## src/rtl/rifl_rx_remote_monitor.sv

```systemverilog
// rifl_rx_remote_monitor
// RX-side tracker of the remote end's flow-control requests. It watches runs of
// identical PAUSE / RETRANS / resume (DATA or IDLE) frames, drives the remote
// pause/retransmit request flags and keeps saturating event statistics.
module rifl_rx_remote_monitor #(
  parameter int FRAME_WIDTH    = 128,
  parameter int PAUSE_THRESH   = 8,
  parameter int RETRANS_THRESH = 8,
  parameter int RESUME_THRESH  = 16,
  parameter int STAT_WIDTH     = 16
) (
  input  logic                   clk,
  input  logic                   rst,
  input  logic [FRAME_WIDTH-1:0] data_in,
  input  logic                   rx_up,
  input  logic                   payload_valid,
  input  logic                   stat_clr,
  output logic                   remote_pause_req,
  output logic                   remote_retrans_req,
  output logic                   retrans_pulse,
  output logic [STAT_WIDTH-1:0]  pause_events,
  output logic [STAT_WIDTH-1:0]  retrans_events,
  output logic [STAT_WIDTH-1:0]  unknown_frames
);

  localparam logic [3:0]  HDR_CONTROL  = 4'b1010;
  localparam logic [3:0]  HDR_DATA     = 4'b0101;
  localparam logic [15:0] CODE_IDLE    = 16'h9D91;
  localparam logic [15:0] CODE_PAUSE   = 16'hD919;
  localparam logic [15:0] CODE_RETRANS = 16'h919D;

  localparam int PW = $clog2(PAUSE_THRESH + 1);
  localparam int TW = $clog2(RETRANS_THRESH + 1);
  localparam int SW = $clog2(RESUME_THRESH + 1);

  // Encoding is {retrans, pause} so each output is a single state bit.
  typedef enum logic [1:0] {
    ST_RUN             = 2'b00,
    ST_PAUSED          = 2'b01,
    ST_RETRANS         = 2'b10,
    ST_RETRANS_PAUSED  = 2'b11
  } state_t;

  logic [3:0]    hdr_q;
  logic [15:0]   code_q;
  logic          is_ctrl, is_data;
  logic          is_pause, is_retrans, is_resume, is_unknown;
  logic [PW-1:0] pause_cnt;
  logic [TW-1:0] retrans_cnt;
  logic [SW-1:0] resume_cnt;
  logic          pause_hit, retrans_hit, resume_hit;
  logic          rx_up_q;
  state_t        state_q, state_d;
  logic          pause_next, retrans_next;
  logic          pause_rise, retrans_rise;

  // Stage 1: capture header and control code of every frame.
  // NOTE: pure datapath register with no reset or enable; classification is
  // qualified by rx_up, so its post-reset contents never reach state.
  always_ff @(posedge clk) begin
    hdr_q  <= data_in[FRAME_WIDTH-1 -: 4];
    code_q <= data_in[FRAME_WIDTH-7 -: 16];
  end

  // Frame classification from the stage-1 fields; the four classes are exclusive.
  always_comb begin
    is_ctrl    = (hdr_q == HDR_CONTROL);
    is_data    = (hdr_q == HDR_DATA);
    is_pause   = is_ctrl && (code_q == CODE_PAUSE);
    is_retrans = is_ctrl && (code_q == CODE_RETRANS);
    is_resume  = is_data || (is_ctrl && (code_q == CODE_IDLE));
    is_unknown = !(is_pause || is_retrans || is_resume);
  end

  // Run-length counters: restart on a class change or link down, saturate at threshold.
  always_ff @(posedge clk) begin
    if (rst || !rx_up) begin
      pause_cnt   <= '0;
      retrans_cnt <= '0;
      resume_cnt  <= '0;
    end else begin
      if (!is_pause)                            pause_cnt   <= '0;
      else if (pause_cnt != PW'(PAUSE_THRESH))  pause_cnt   <= pause_cnt + PW'(1);
      if (!is_retrans)                              retrans_cnt <= '0;
      else if (retrans_cnt != TW'(RETRANS_THRESH))  retrans_cnt <= retrans_cnt + TW'(1);
      if (!is_resume)                           resume_cnt  <= '0;
      else if (resume_cnt != SW'(RESUME_THRESH)) resume_cnt <= resume_cnt + SW'(1);
    end
  end

  assign pause_hit   = (pause_cnt   == PW'(PAUSE_THRESH));
  assign retrans_hit = (retrans_cnt == TW'(RETRANS_THRESH));
  assign resume_hit  = (resume_cnt  == SW'(RESUME_THRESH));

  // Link-state history for detecting rx_up falling; reset low so a link that
  // is down out of reset is not seen as a drop.
  always_ff @(posedge clk) begin
    if (rst) rx_up_q <= 1'b0;
    else     rx_up_q <= rx_up;
  end

  // Request state register.
  always_ff @(posedge clk) begin
    if (rst) state_q <= ST_PAUSED;
    else     state_q <= state_d;
  end

  // Next request state: per-bit priority while the link is up, forced pause on link drop.
  // NOTE: every always_comb output gets a default first so no latch is inferred.
  always_comb begin
    pause_next   = state_q[0];
    retrans_next = state_q[1];
    if (rx_up) begin
      if (pause_hit)                                     pause_next = 1'b1;
      else if (payload_valid || resume_hit || retrans_hit) pause_next = 1'b0;
      if (resume_hit)       retrans_next = 1'b0;
      else if (retrans_hit) retrans_next = 1'b1;
    end else if (rx_up_q) begin
      pause_next = 1'b1;
    end
    state_d      = state_t'({retrans_next, pause_next});
    pause_rise   = pause_next & ~state_q[0];
    retrans_rise = retrans_next & ~state_q[1];
  end

  assign remote_pause_req   = state_q[0];
  assign remote_retrans_req = state_q[1];

  // Strobe for the cycle in which remote_retrans_req first reads high.
  always_ff @(posedge clk) begin
    if (rst) retrans_pulse <= 1'b0;
    else     retrans_pulse <= retrans_rise;
  end

  // Saturating statistics; a clear wins over an event in the same cycle.
  always_ff @(posedge clk) begin
    if (rst || stat_clr) begin
      pause_events   <= '0;
      retrans_events <= '0;
      unknown_frames <= '0;
    end else begin
      if (pause_rise && (pause_events != '1))
        pause_events <= pause_events + STAT_WIDTH'(1);
      if (retrans_rise && (retrans_events != '1))
        retrans_events <= retrans_events + STAT_WIDTH'(1);
      if (rx_up && is_unknown && (unknown_frames != '1))
        unknown_frames <= unknown_frames + STAT_WIDTH'(1);
    end
  end

endmodule

```

## config.mk

```make
export PLATFORM = asap7
export DESIGN_NAME = rifl_rx_remote_monitor
export DESIGN_NICKNAME = d
export VERILOG_FILES = /design/src/rtl/rifl_rx_remote_monitor.sv
export SDC_FILE = /design/constraint.sdc
export NUM_CORES = 1
export LEC_CHECK = 0
export BUFFER_PORTS_ARGS = -buffer_cell BUFx3_ASAP7_75t_R
export CAP_MARGIN = 20
export CORE_MARGIN = 1
export CORE_UTILIZATION = 41
export CORNER = TC
export CTS_CLUSTER_SIZE = 24
export DETAILED_ROUTE_END_ITERATION = 12
export PLACE_DENSITY = 0.73
export SETUP_SLACK_MARGIN = 20.0
export SYNTH_ARGS = -nofsm -noshare
export SYNTH_HDL_FRONTEND = slang
export SYNTH_SLANG_ARGS = --single-unit
```

## constraint.sdc

```tcl
# times in ps, capacitances in fF
create_clock -name clk -period 650 [get_ports clk]
set_input_delay 130 -clock clk [delete_from_list [all_inputs] [get_ports clk]]
set_output_delay 130 -clock clk [all_outputs]
set_load 1 [all_outputs]
```

==> results.toml, run 1 <==
[status]
status = "complete, no violations"

[grt]
grt_pass1_wl_mm = 1.43
grt_usage_pct = 6.10
grt_pass1_vias = 3357
grt_max_degree = 44
overflow = 0

[synth]
synth_top_area_share_pct = 47.4
avgSynthCellArea_um2 = 0.133
synth_area_leaders = "DFFHQNx1 (47%), INVx1 (6.4%), AND3x1 (5.5%), XNOR2x2 (4.9%), OR3x1 (4.4%)"
ys_types = 29
ys_seq_area_share_pct = 47.4
synthesis.nets = 527
yosys_warnings = 1
syn_inst = 394
yosysTopAreaCell = "DFFHQNx1"
yosys_register_bits = 85
syn-cell-area_um2 = 52.3

[detailed_routing]
first_pass_iters = 4
avgViaCountPerCell = 6.13
drt-total-wl_um = 847
routed-via-count = 3418
drc = 0
detail-route-antenna-nets = 0
avgRoutedWirePerCell_um = 1.52
drtIter0Drc = 36

[sta]
hold_viol = 0
tightestPinTransition_ps = 103
maxSlewHeadroom_pct = 67.9
fmax_mhz = 2700
slew_viol_final = 0
fin_crit_ps = 370
layout_setup_ws_ps = 280
fin_tns_setup_ps = 0
fin_skew_ps = 3.79
rsz0062_at_grt = "false"
finalCritPeriodShare_pct = 56.9
setup_viol = 0
whs_ps = 57.7

[worst_setup_path]
required_ps = 710
critPathMaxFanout = 7
worstSetupPathType = "flop to flop"
critPathLaunchType = "flop"
crit_arrival_ps = 430
end_kind = "flop"

[cts]
clockBufferDepth = 2
cts_setup_buffers = 0
cts_tree = "built"
hold_buffers = 0
cts_buffers = 9
cts_resized = 0
clock_sinks = 85
cts_root_buffer = "BUFx4"
cts_max_level = 3
clock_latency_ps = 64
clk_pin_slew_ps = 22

[floorplanning]
die_x_um = 13.3
die_area_um2 = 177
rows = 41
pin_count = 184
initial_utilization_pct = 42.0
die_h_um = 13.3
coreArea_um2 = 124

[layout]
final_common_cell = "DFFHQNx1"
nets = 606
drive_above_1_share_pct = 33.8
mostFrequentLayoutCells = "DFFHQNx1 (85), INVx1 (76), BUFx3 (76)"
area_growth_pct = 19.2
n_antenna_cell = 0

[pwr]
totalPowerFinal_uw = 259
p_int_uw = 205
peakVddDrop_mv = 2.06
seqPwrFrac_pct = 60.1
pwr-share-comb_pct = 4.0
switching_power_uw = 54.3
swShare_pct = 21.0
leakage_uw = 0.0613
pwr_density_cell_mw_per_mm2 = 4150
p_clk_share_pct = 35.8

[place]
gp_congestion = 0.509
dp.final_hpwl_um = 666
io_buffers = 75
place_ws_ps = 271

[flow_run]
drv_cap = 0

[min_path]
hold_class = "flop to flop"
-- power by group through the flow --
| stage | sequential, µW | clock, µW | combinational (µW) |
|---|---|---|---|
| after detailed placement | 162 | 0 | 10.6 |
| after global placement | 162 | 0 | 10.5 |
| final | 156 | 92.8 | 10.4 |
| after global routing | 156 | 98.7 | 11.1 |
| after floorplan | 162 | 0 | 6.10 |
| after CTS | 156 | 94.5 | 10.6 |
-- per-layer routing --
metal  up-vias  routed length, µm  GRT usage (%)
M6           0                  0              0
M2        1765                351           13.1
M3         163                388           11.8
M5           0                 34           2.53
M4          42                 72           2.62
M1        1448                  -              -
M7           -                  0              0
-- registers in the layout, summed over array words and instances (netlist names) --
signal and count:
hdr_q 4, pause_events 16, retrans_events 16, retrans_cnt 4, state_q 2, code_q 16, unknown_frames 16, retrans_pulse 1
resume_cnt 5, rx_up_q 1, pause_cnt 4
-- cell usage after synthesis --
library cell / count
OR4x1: 17
XOR2x2: 4
AOI211x1: 1
INVx1: 76
OA211x2: 9
OA21x2: 3
AND3x1: 33
OAI21x1: 19
NAND3x1: 3
AND4x1: 6
AO21x1: 8
BUFx6f: 1
AOI21x1: 4
AND2x4: 1
NOR3x1: 2
OR3x1: 26
OA31x2: 2
XNOR2x2: 16
OR5x1: 5
AND2x2: 22
NAND2x2: 1
DFFHQNx1: 85
BUFx2: 7
AND5x1: 1
AND4x2: 1
NOR2x1: 9
NAND2x1: 19
AO32x1: 1
OR2x2: 12
-- path summary, 6_finish.rpt --
check / from / cells past startpoint / end / slack, ps
worst max-delay path: unknown_frames[4]$_SDFFE_PP0P_ / 7 / unknown_frames[7]$_SDFFE_PP0P_ / 280
worst min-delay path: unknown_frames[15]$_SDFFE_PP0P_ / 1 / unknown_frames[15]$_SDFFE_PP0P_ / 58
worst max register to register: unknown_frames[4]$_SDFFE_PP0P_ / 7 / unknown_frames[7]$_SDFFE_PP0P_ / 280
worst min register to register: unknown_frames[15]$_SDFFE_PP0P_ / 1 / unknown_frames[15]$_SDFFE_PP0P_ / 58
-- area by class of cell --
class | count | area [µm²]
inverters | 76 | 3.32
clock buffers | 14 | 1.63
flip-flops and latches | 85 | 24.8
fillers | 646 | 62.0
multi-input cells | 225 | 23.5
repair buffers | 76 | 6.65
well taps | 82 | 2.39
-- cell families (layout without fill, tap and decap cells) --
logic type / count (synthesis) / in the layout / synth area share (%)
xor gates and xnor gates: 20 / 20 / 6.13
and+or+nand+nor: 158 / 158 / 28.4
DFF: 85 / 85 / 47.4
AOI/OAI and AO/OA: 47 / 47 / 10.5
buffers and inverters: 84 / 166 / 7.61
-- through the flow --
step	instance area, µm²	util (%)	cells
floorplan	52.3	-	394
global route	62.3	50.1	558
detailed placement	60.7	48.8	544
finish	62.3	50.1	558
global placement	60.7	48.8	544
CTS	62.3	50.1	558
-- critical path, cell delays in order (launching register included) --
cell      delay, ps
DFFHQNx1         71
OR5x1            53
OR3x1            40
OR5x1            49
OA211x2          45
AND3x1           42
AO21x1           30
OA211x2          34
Note: power is estimated with default switching activity, not from simulation.
==> run 2: changes to the inputs <==
Settings changed: ABC_AREA set to 1, PLACE_DENSITY 0.73 to 0.72.
Clock period 650 ps to 300 ps, I/O delays scaled along.
==> run 2 against run 1 <==
Net effect:
- final area rose by 41%
- area after synthesis rose by 34%
- non-clock buffer count rose by 68
- wire length rose by 48%
- first-iteration DRC count rose by 72%
- global-route usage rose by 0.75 points
- critical path type unchanged
- largest power group unchanged
==> results.toml, run 2 <==
[status]
status = "complete, no violations"

[cts]
cts_buffers = 9
clock_latency_ps = 66
cts_root_buffer = "BUFx4"
cts_max_level = 3
clockBufferDepth = 2
clk_pin_slew_ps = 28
clock_sinks = 85
cts_tree = "built"

[grt]
overflow = 0
grt_max_degree = 17
grt_usage_pct = 6.85
grt_pass1_vias = 4576
grt_pass1_wl_mm = 2.05

[sta]
slew_viol_final = 0
setup_viol = 0
fin_skew_ps = 4.69
maxSlewHeadroom_pct = 80.7
fmax_mhz = 3670
tightestPinTransition_ps = 61.8
hold_viol = 0
rsz0062_at_grt = "false"
layout_setup_ws_ps = 27.8
fin_tns_setup_ps = 0
fin_crit_ps = 272
finalCritPeriodShare_pct = 90.7

[detailed_routing]
drc = 0
first_pass_iters = 4
wl_m4_um = 77
detail-route-antenna-nets = 0
drt-total-wl_mm = 1.25
avgViaCountPerCell = 6.02
wl_m3_um = 637
drtIter0Drc = 62
wl_m2_um = 493
routed-via-count = 4705
avgRoutedWirePerCell_um = 1.60

[floorplanning]
pin_count = 184
die_h_um = 15.1
rows = 48
die_x_um = 15.1
initial_utilization_pct = 41.6
coreArea_um2 = 169
die_area_um2 = 227

[layout]
area_growth_pct = 24.9
fill_cells = 843
mostFrequentLayoutCells = "BUFx3 (114), DFFHQNx1 (85), NAND2x1 (72)"
n_antenna_cell = 0
final_core_util_pct = 52.0
stdcell_count = 782
final_common_cell = "BUFx3"
drive_above_1_share_pct = 38.5
nets = 814
finalInstanceArea_um2 = 87.6

[worst_setup_path]
crit_chain = "NOR2x2 -> NAND2x2 -> NOR3x2 -> NAND3x1 -> NAND2x2 -> NOR2x2 -> BUFx10 -> NAND2x1 -> AOI21x1"
critPathLaunchType = "flop"
critPathMaxStageDelay_ps = 70
cpLargestDelayFamily = "simple AND/OR/NAND/NOR gates"
crit_buf_inv = 1
end_kind = "flop"
worstSetupPathType = "flop to flop"
required_ps = 352
critPathSlowestCell = "DFFHQNx1"
critPathMaxFanout = 15
crit_arrival_ps = 324

[synth]
syn_inst = 538
syn-cell-area_um2 = 70.2
synth_area_leaders = "DFFHQNx1 (35%), NAND2x1 (10%), XOR2x2 (8.7%), AOI21x1 (8.5%), NOR2x1 (7.2%)"
yosysTopAreaCell = "DFFHQNx1"
async_flop_share_pct = 0
synth_top_area_share_pct = 35.3
ys_seq_area_share_pct = 35.3
yosys_register_bits = 85
yosys_warnings = 1
synth_flop_cell = "DFFHQNx1"
avgSynthCellArea_um2 = 0.130
synthesis.nets = 671
ys_types = 30
synth.most_common_cell = "DFFHQNx1"
synthTopCellsByCount = "DFFHQNx1 (85), NAND2x1 (84), INVx1 (68)"

[pwr]
peakVddDrop_mv = 2.58
pwr_density_cell_mw_per_mm2 = 7020
leakage_uw = 0.0854

[min_path]
hold_class = "input port to flop"

[place]
dp.final_hpwl_um = 936
gp_congestion = 0.554
io_buffers = 75
dpl_cell_area_um2 = 81.1
place_ws_ps = 14.6
dpl.cell_count = 717

[flow_run]
drv_cap = 0
-- run 2: changes by cell type in the layout (fill, tap and decap cells not counted), sizes merged, moves of 21 or more --
cell / change
XOR2: +34
AOI21: +47
OR3: -21
NOR2: +57
BUF: +65
NAND2: +70
-- run 2: kinds of logic after synthesis --
kind of cell    synth area share, %
buf+inv                        7.15
simple gates                   33.0
compound gates                 15.6
xor+xnor                       8.91
flops                          35.3
-- run 2: routing by layer --
metal | GRT usage (%) | vias up | part of all wire (%)
M1 | - | 1962 | -
M2 | 14.8 | 2530 | 39
M3 | 13.9 | 165 | 51
M4 | 2.24 | 46 | 6.2
M5 | 2.39 | 2 | 3.4
M6 | 0 | 0 | 0
M7 | 0 | - | 0
-- run 2: through the flow --
stage | hold WS (ps) | power, µW
2_1_floorplan | 49.4 | 379
5_1_grt | 0.489 | 631
6_report | 6.70 | 615
3_5_place_dp | 53.7 | 393
3_3_place_gp | 53.3 | 392
4_1_cts | 5.12 | 618
-- run 2: repair_timing --
item	CTS	global route
setup endpoints to repair	26	30
setup buffers	5	23
gates cloned	0	1
pin swaps	0	11
hold buffers	20	0
endpoints found under the hold margin	20	0
gates resized for setup	1	5
-- run 2: worst register-to-register path, delay by kind of cell, from the launching register on --
family	cells	stage delay, ps
and+or+nand+nor	7	147
AOI/OAI and AO/OA	1	13
DFF	1	70
buffers and inverters	1	28
-- run 2: path summary, 6_finish.rpt --
check / from / to / slack, ps / cells after the start
setup reg to reg: unknown_frames[1]$_SDFFE_PP0P_ / unknown_frames[6]$_SDFFE_PP0P_ / 28 / 9
hold reg to reg: retrans_events[15]$_SDFFE_PP0P_ / retrans_events[15]$_SDFFE_PP0P_ / 53 / 1
hold / removal: data_in[110] / code_q[4]$_DFF_P_ / 7 / 2
setup / recovery: unknown_frames[1]$_SDFFE_PP0P_ / unknown_frames[6]$_SDFFE_PP0P_ / 28 / 9
-- run 2: cell type report --
cell class | instances | area (µm²) | share of cell area (%)
Clock inverter | 5 | 0.671 | 0.765
Sequential cell | 85 | 24.8 | 28.3
Timing Repair Buffer | 144 | 12.9 | 14.7
Tap cell | 96 | 2.80 | 3.19
Multi-Input combinational cell | 362 | 41.3 | 47.2
Clock buffer | 11 | 1.47 | 1.68
Inverter | 79 | 3.66 | 4.18
-- run 2: report_power, final --
| part | total, µW | switching, µW | internal (µW) |
|---|---|---|---|
| combinational | 46.1 | 25.7 | 20.4 |
| clock | 230 | 128 | 103 |
| sequential | 338 | 4.00 | 334 |
==> run 3: changes to the inputs <==
Clock period 300 ps to 250 ps, I/O delays scaled along.
==> run 3 against run 2 <==
Net effect:
- the flow now finishes with violations (setup timing)
- worst hold slack improved by 5.4 ps
- critical endpoint is now retrans_events[6]$_SDFFE_PP0P_
- core utilization grew 13 points
- via count is 18% higher
- sequential share of layout area is 5.7 points lower
- count of clock-buffer cells in the layout stayed put
- clock power grew 40%
- combinational power rose by 70%
- power rose by 31%
- register-to-register slack worse by 40 ps
- worst setup slack worse by 40 ps
- non-clock buffer count grew 178
==> results.toml, run 3 (same netlist as run 2, synthesis figures left out) <==
[status]
status = "finished, violations left"
violations = "setup timing"

[layout]
fill_cells = 736
drive_above_1_share_pct = 58.9
n_antenna_cell = 0
multi_input_area_um2 = 43.5
area_growth_pct = 56.2
nets = 992
mostFrequentLayoutCells = "BUFx3 (221), DFFHQNx1 (85), BUFx6f (57)"
final_common_cell = "BUFx3"
seq_area_um2 = 24.8

[detailed_routing]
detail-route-antenna-nets = 0
wl_m3_um = 860
drtIter0Drc = 49
routed-via-count = 5544
avgViaCountPerCell = 5.78
wl_m2_um = 525
drt-total-wl_mm = 1.53
first_pass_iters = 3
avgRoutedWirePerCell_um = 1.59
drc = 0
wl_m4_um = 98

[grt]
grt_usage_pct = 7.96
grt_pass1_wl_mm = 2.38
grt_pass1_vias = 5523
overflow = 0
grt_max_degree = 17

[cts]
clockBufferDepth = 2
clock_sinks = 85
clk_pin_slew_ps = 29
cts_root_buffer = "BUFx4"
clock_latency_ps = 67
cts_max_level = 3
cts_buffers = 9
cts_tree = "built"

[pwr]
peakVddDrop_mv = 2.98
swShare_pct = 25.7
leakage_uw = 0.134
seqPwrFrac_pct = 50.4
switching_power_uw = 207
p_clk_share_pct = 39.9
pwr-share-comb_pct = 9.7
p_int_uw = 597
pwr_density_cell_mw_per_mm2 = 7340

[worst_setup_path]
critPathMaxStageDelay_ps = 67
crit_buf_inv = 1
worstSetupPathType = "flop to flop"
crit_chain = "NOR2x2 -> NAND2x2 -> NOR2x1 -> NAND2x1 -> NOR2x2 -> NAND3x2 -> NAND2x2 -> BUFx6f -> OAI21x1 -> NOR2x1"
critPathLaunchType = "flop"
end_kind = "flop"
critPathMaxFanout = 4
crit_arrival_ps = 325
required_ps = 313
critPathSlowestCell = "DFFHQNx1"
cpLargestDelayFamily = "simple AND/OR/NAND/NOR gates"

[place]
dp.final_hpwl_mm = 1.03
place_ws_ps = -13.6
gp_congestion = 0.574
io_buffers = 75

[sta]
fin_crit_ps = 262
tightestPinTransition_ps = 67.5
fmax_mhz = 3820
layout_setup_ws_ps = -12.0
maxSlewHeadroom_pct = 78.9
rsz0062_at_grt = "true"
whs_ps = 12.1
finalCritPeriodShare_pct = 105
hold_viol = 0
setup_viol = 27
slew_viol_final = 0
fin_skew_ps = 5.34

[flow_run]
drv_cap = 0

[floorplanning]
die_area_um2 = 227
die_h_um = 15.1
die_x_um = 15.1
initial_utilization_pct = 41.6
coreArea_um2 = 169
pin_count = 184
rows = 48

[min_path]
hold_class = "input port to flop"
run 3: cell count changes in the layout (fill, tap and decap cells not counted), moves of 3 or more:
cell | previous run | this run
BUFx12f | 0 | 3
NAND2x2 | 18 | 50
BUFx6f | 8 | 57
INVx1 | 67 | 35
INVx2 | 10 | 28
NAND2x1 | 72 | 40
INVx4 | 0 | 5
INVx3 | 4 | 12
BUFx2 | 20 | 41
BUFx3 | 114 | 221
run 3: final cells by class:
cell class,instances,area share (%)
clock buffer,11,1.64
clock inverter,5,0.851
inverter,79,4.02
multi-input combinational,362,39.7
sequential,85,22.6
tap,96,2.55
timing repair buffer,322,28.7
run 3: power groups by stage:
stage / combinational [µW] / sequential (µW) / clock [µW]
floorplan: 31.8 / 423 / 0
global placement: 54.6 / 422 / 0
detailed placement: 55.2 / 422 / 0
CTS: 74.0 / 405 / 322
global route: 81.6 / 405 / 337
finish: 78.4 / 405 / 321
run 3: worst paths after layout:
kind                                     end  cells past startpoint  slack (ps)                       startpoint
min reg2reg  retrans_events[15]$_SDFFE_PP0P_                      1          53  retrans_events[15]$_SDFFE_PP0P_
min                 retrans_pulse$_SDFF_PP0_                      3          12                              rst
max           retrans_events[6]$_SDFFE_PP0P_                     10         -12   retrans_events[0]$_SDFFE_PP0P_
max reg2reg   retrans_events[6]$_SDFFE_PP0P_                     10         -12   retrans_events[0]$_SDFFE_PP0P_
run 3: layer usage:
layer / track usage, % / share of wire, %
M2: 15.4 / 34
M3: 17.9 / 56
M4: 2.33 / 6.4
M5: 2.66 / 2.9
M6: 0 / 0
M7: 0 / 0
run 3: tightest hold or removal path: cells and delay by family:
family | cells | cell delay (ps)
simple gates | 1 | 12
buf+inv | 2 | 33
run 3: stage by stage:
step                      utilization, %  instance area (µm²)  TNS, ps  std cells  total power [µW]
after detailed placement            52.3                 88.2     -178        790               478
after global placement              52.3                 88.2     -129        790               477
after global routing                65.0                  110     -592        960               823
final                               65.0                  110     -156        960               804
after CTS                           61.2                  103     -212        910               801
after floorplan                        -                 71.1    -1199        538               455
run 3: what timing repair did:
item | 4_1_cts | 5_1_grt
setup buffers | 64 | 50
hold buffers | 41 | 0
hold endpoints to repair | 22 | 0
resized for setup | 95 | 44
endpoints found under the setup margin | 91 | 95
pin swaps | 49 | 37
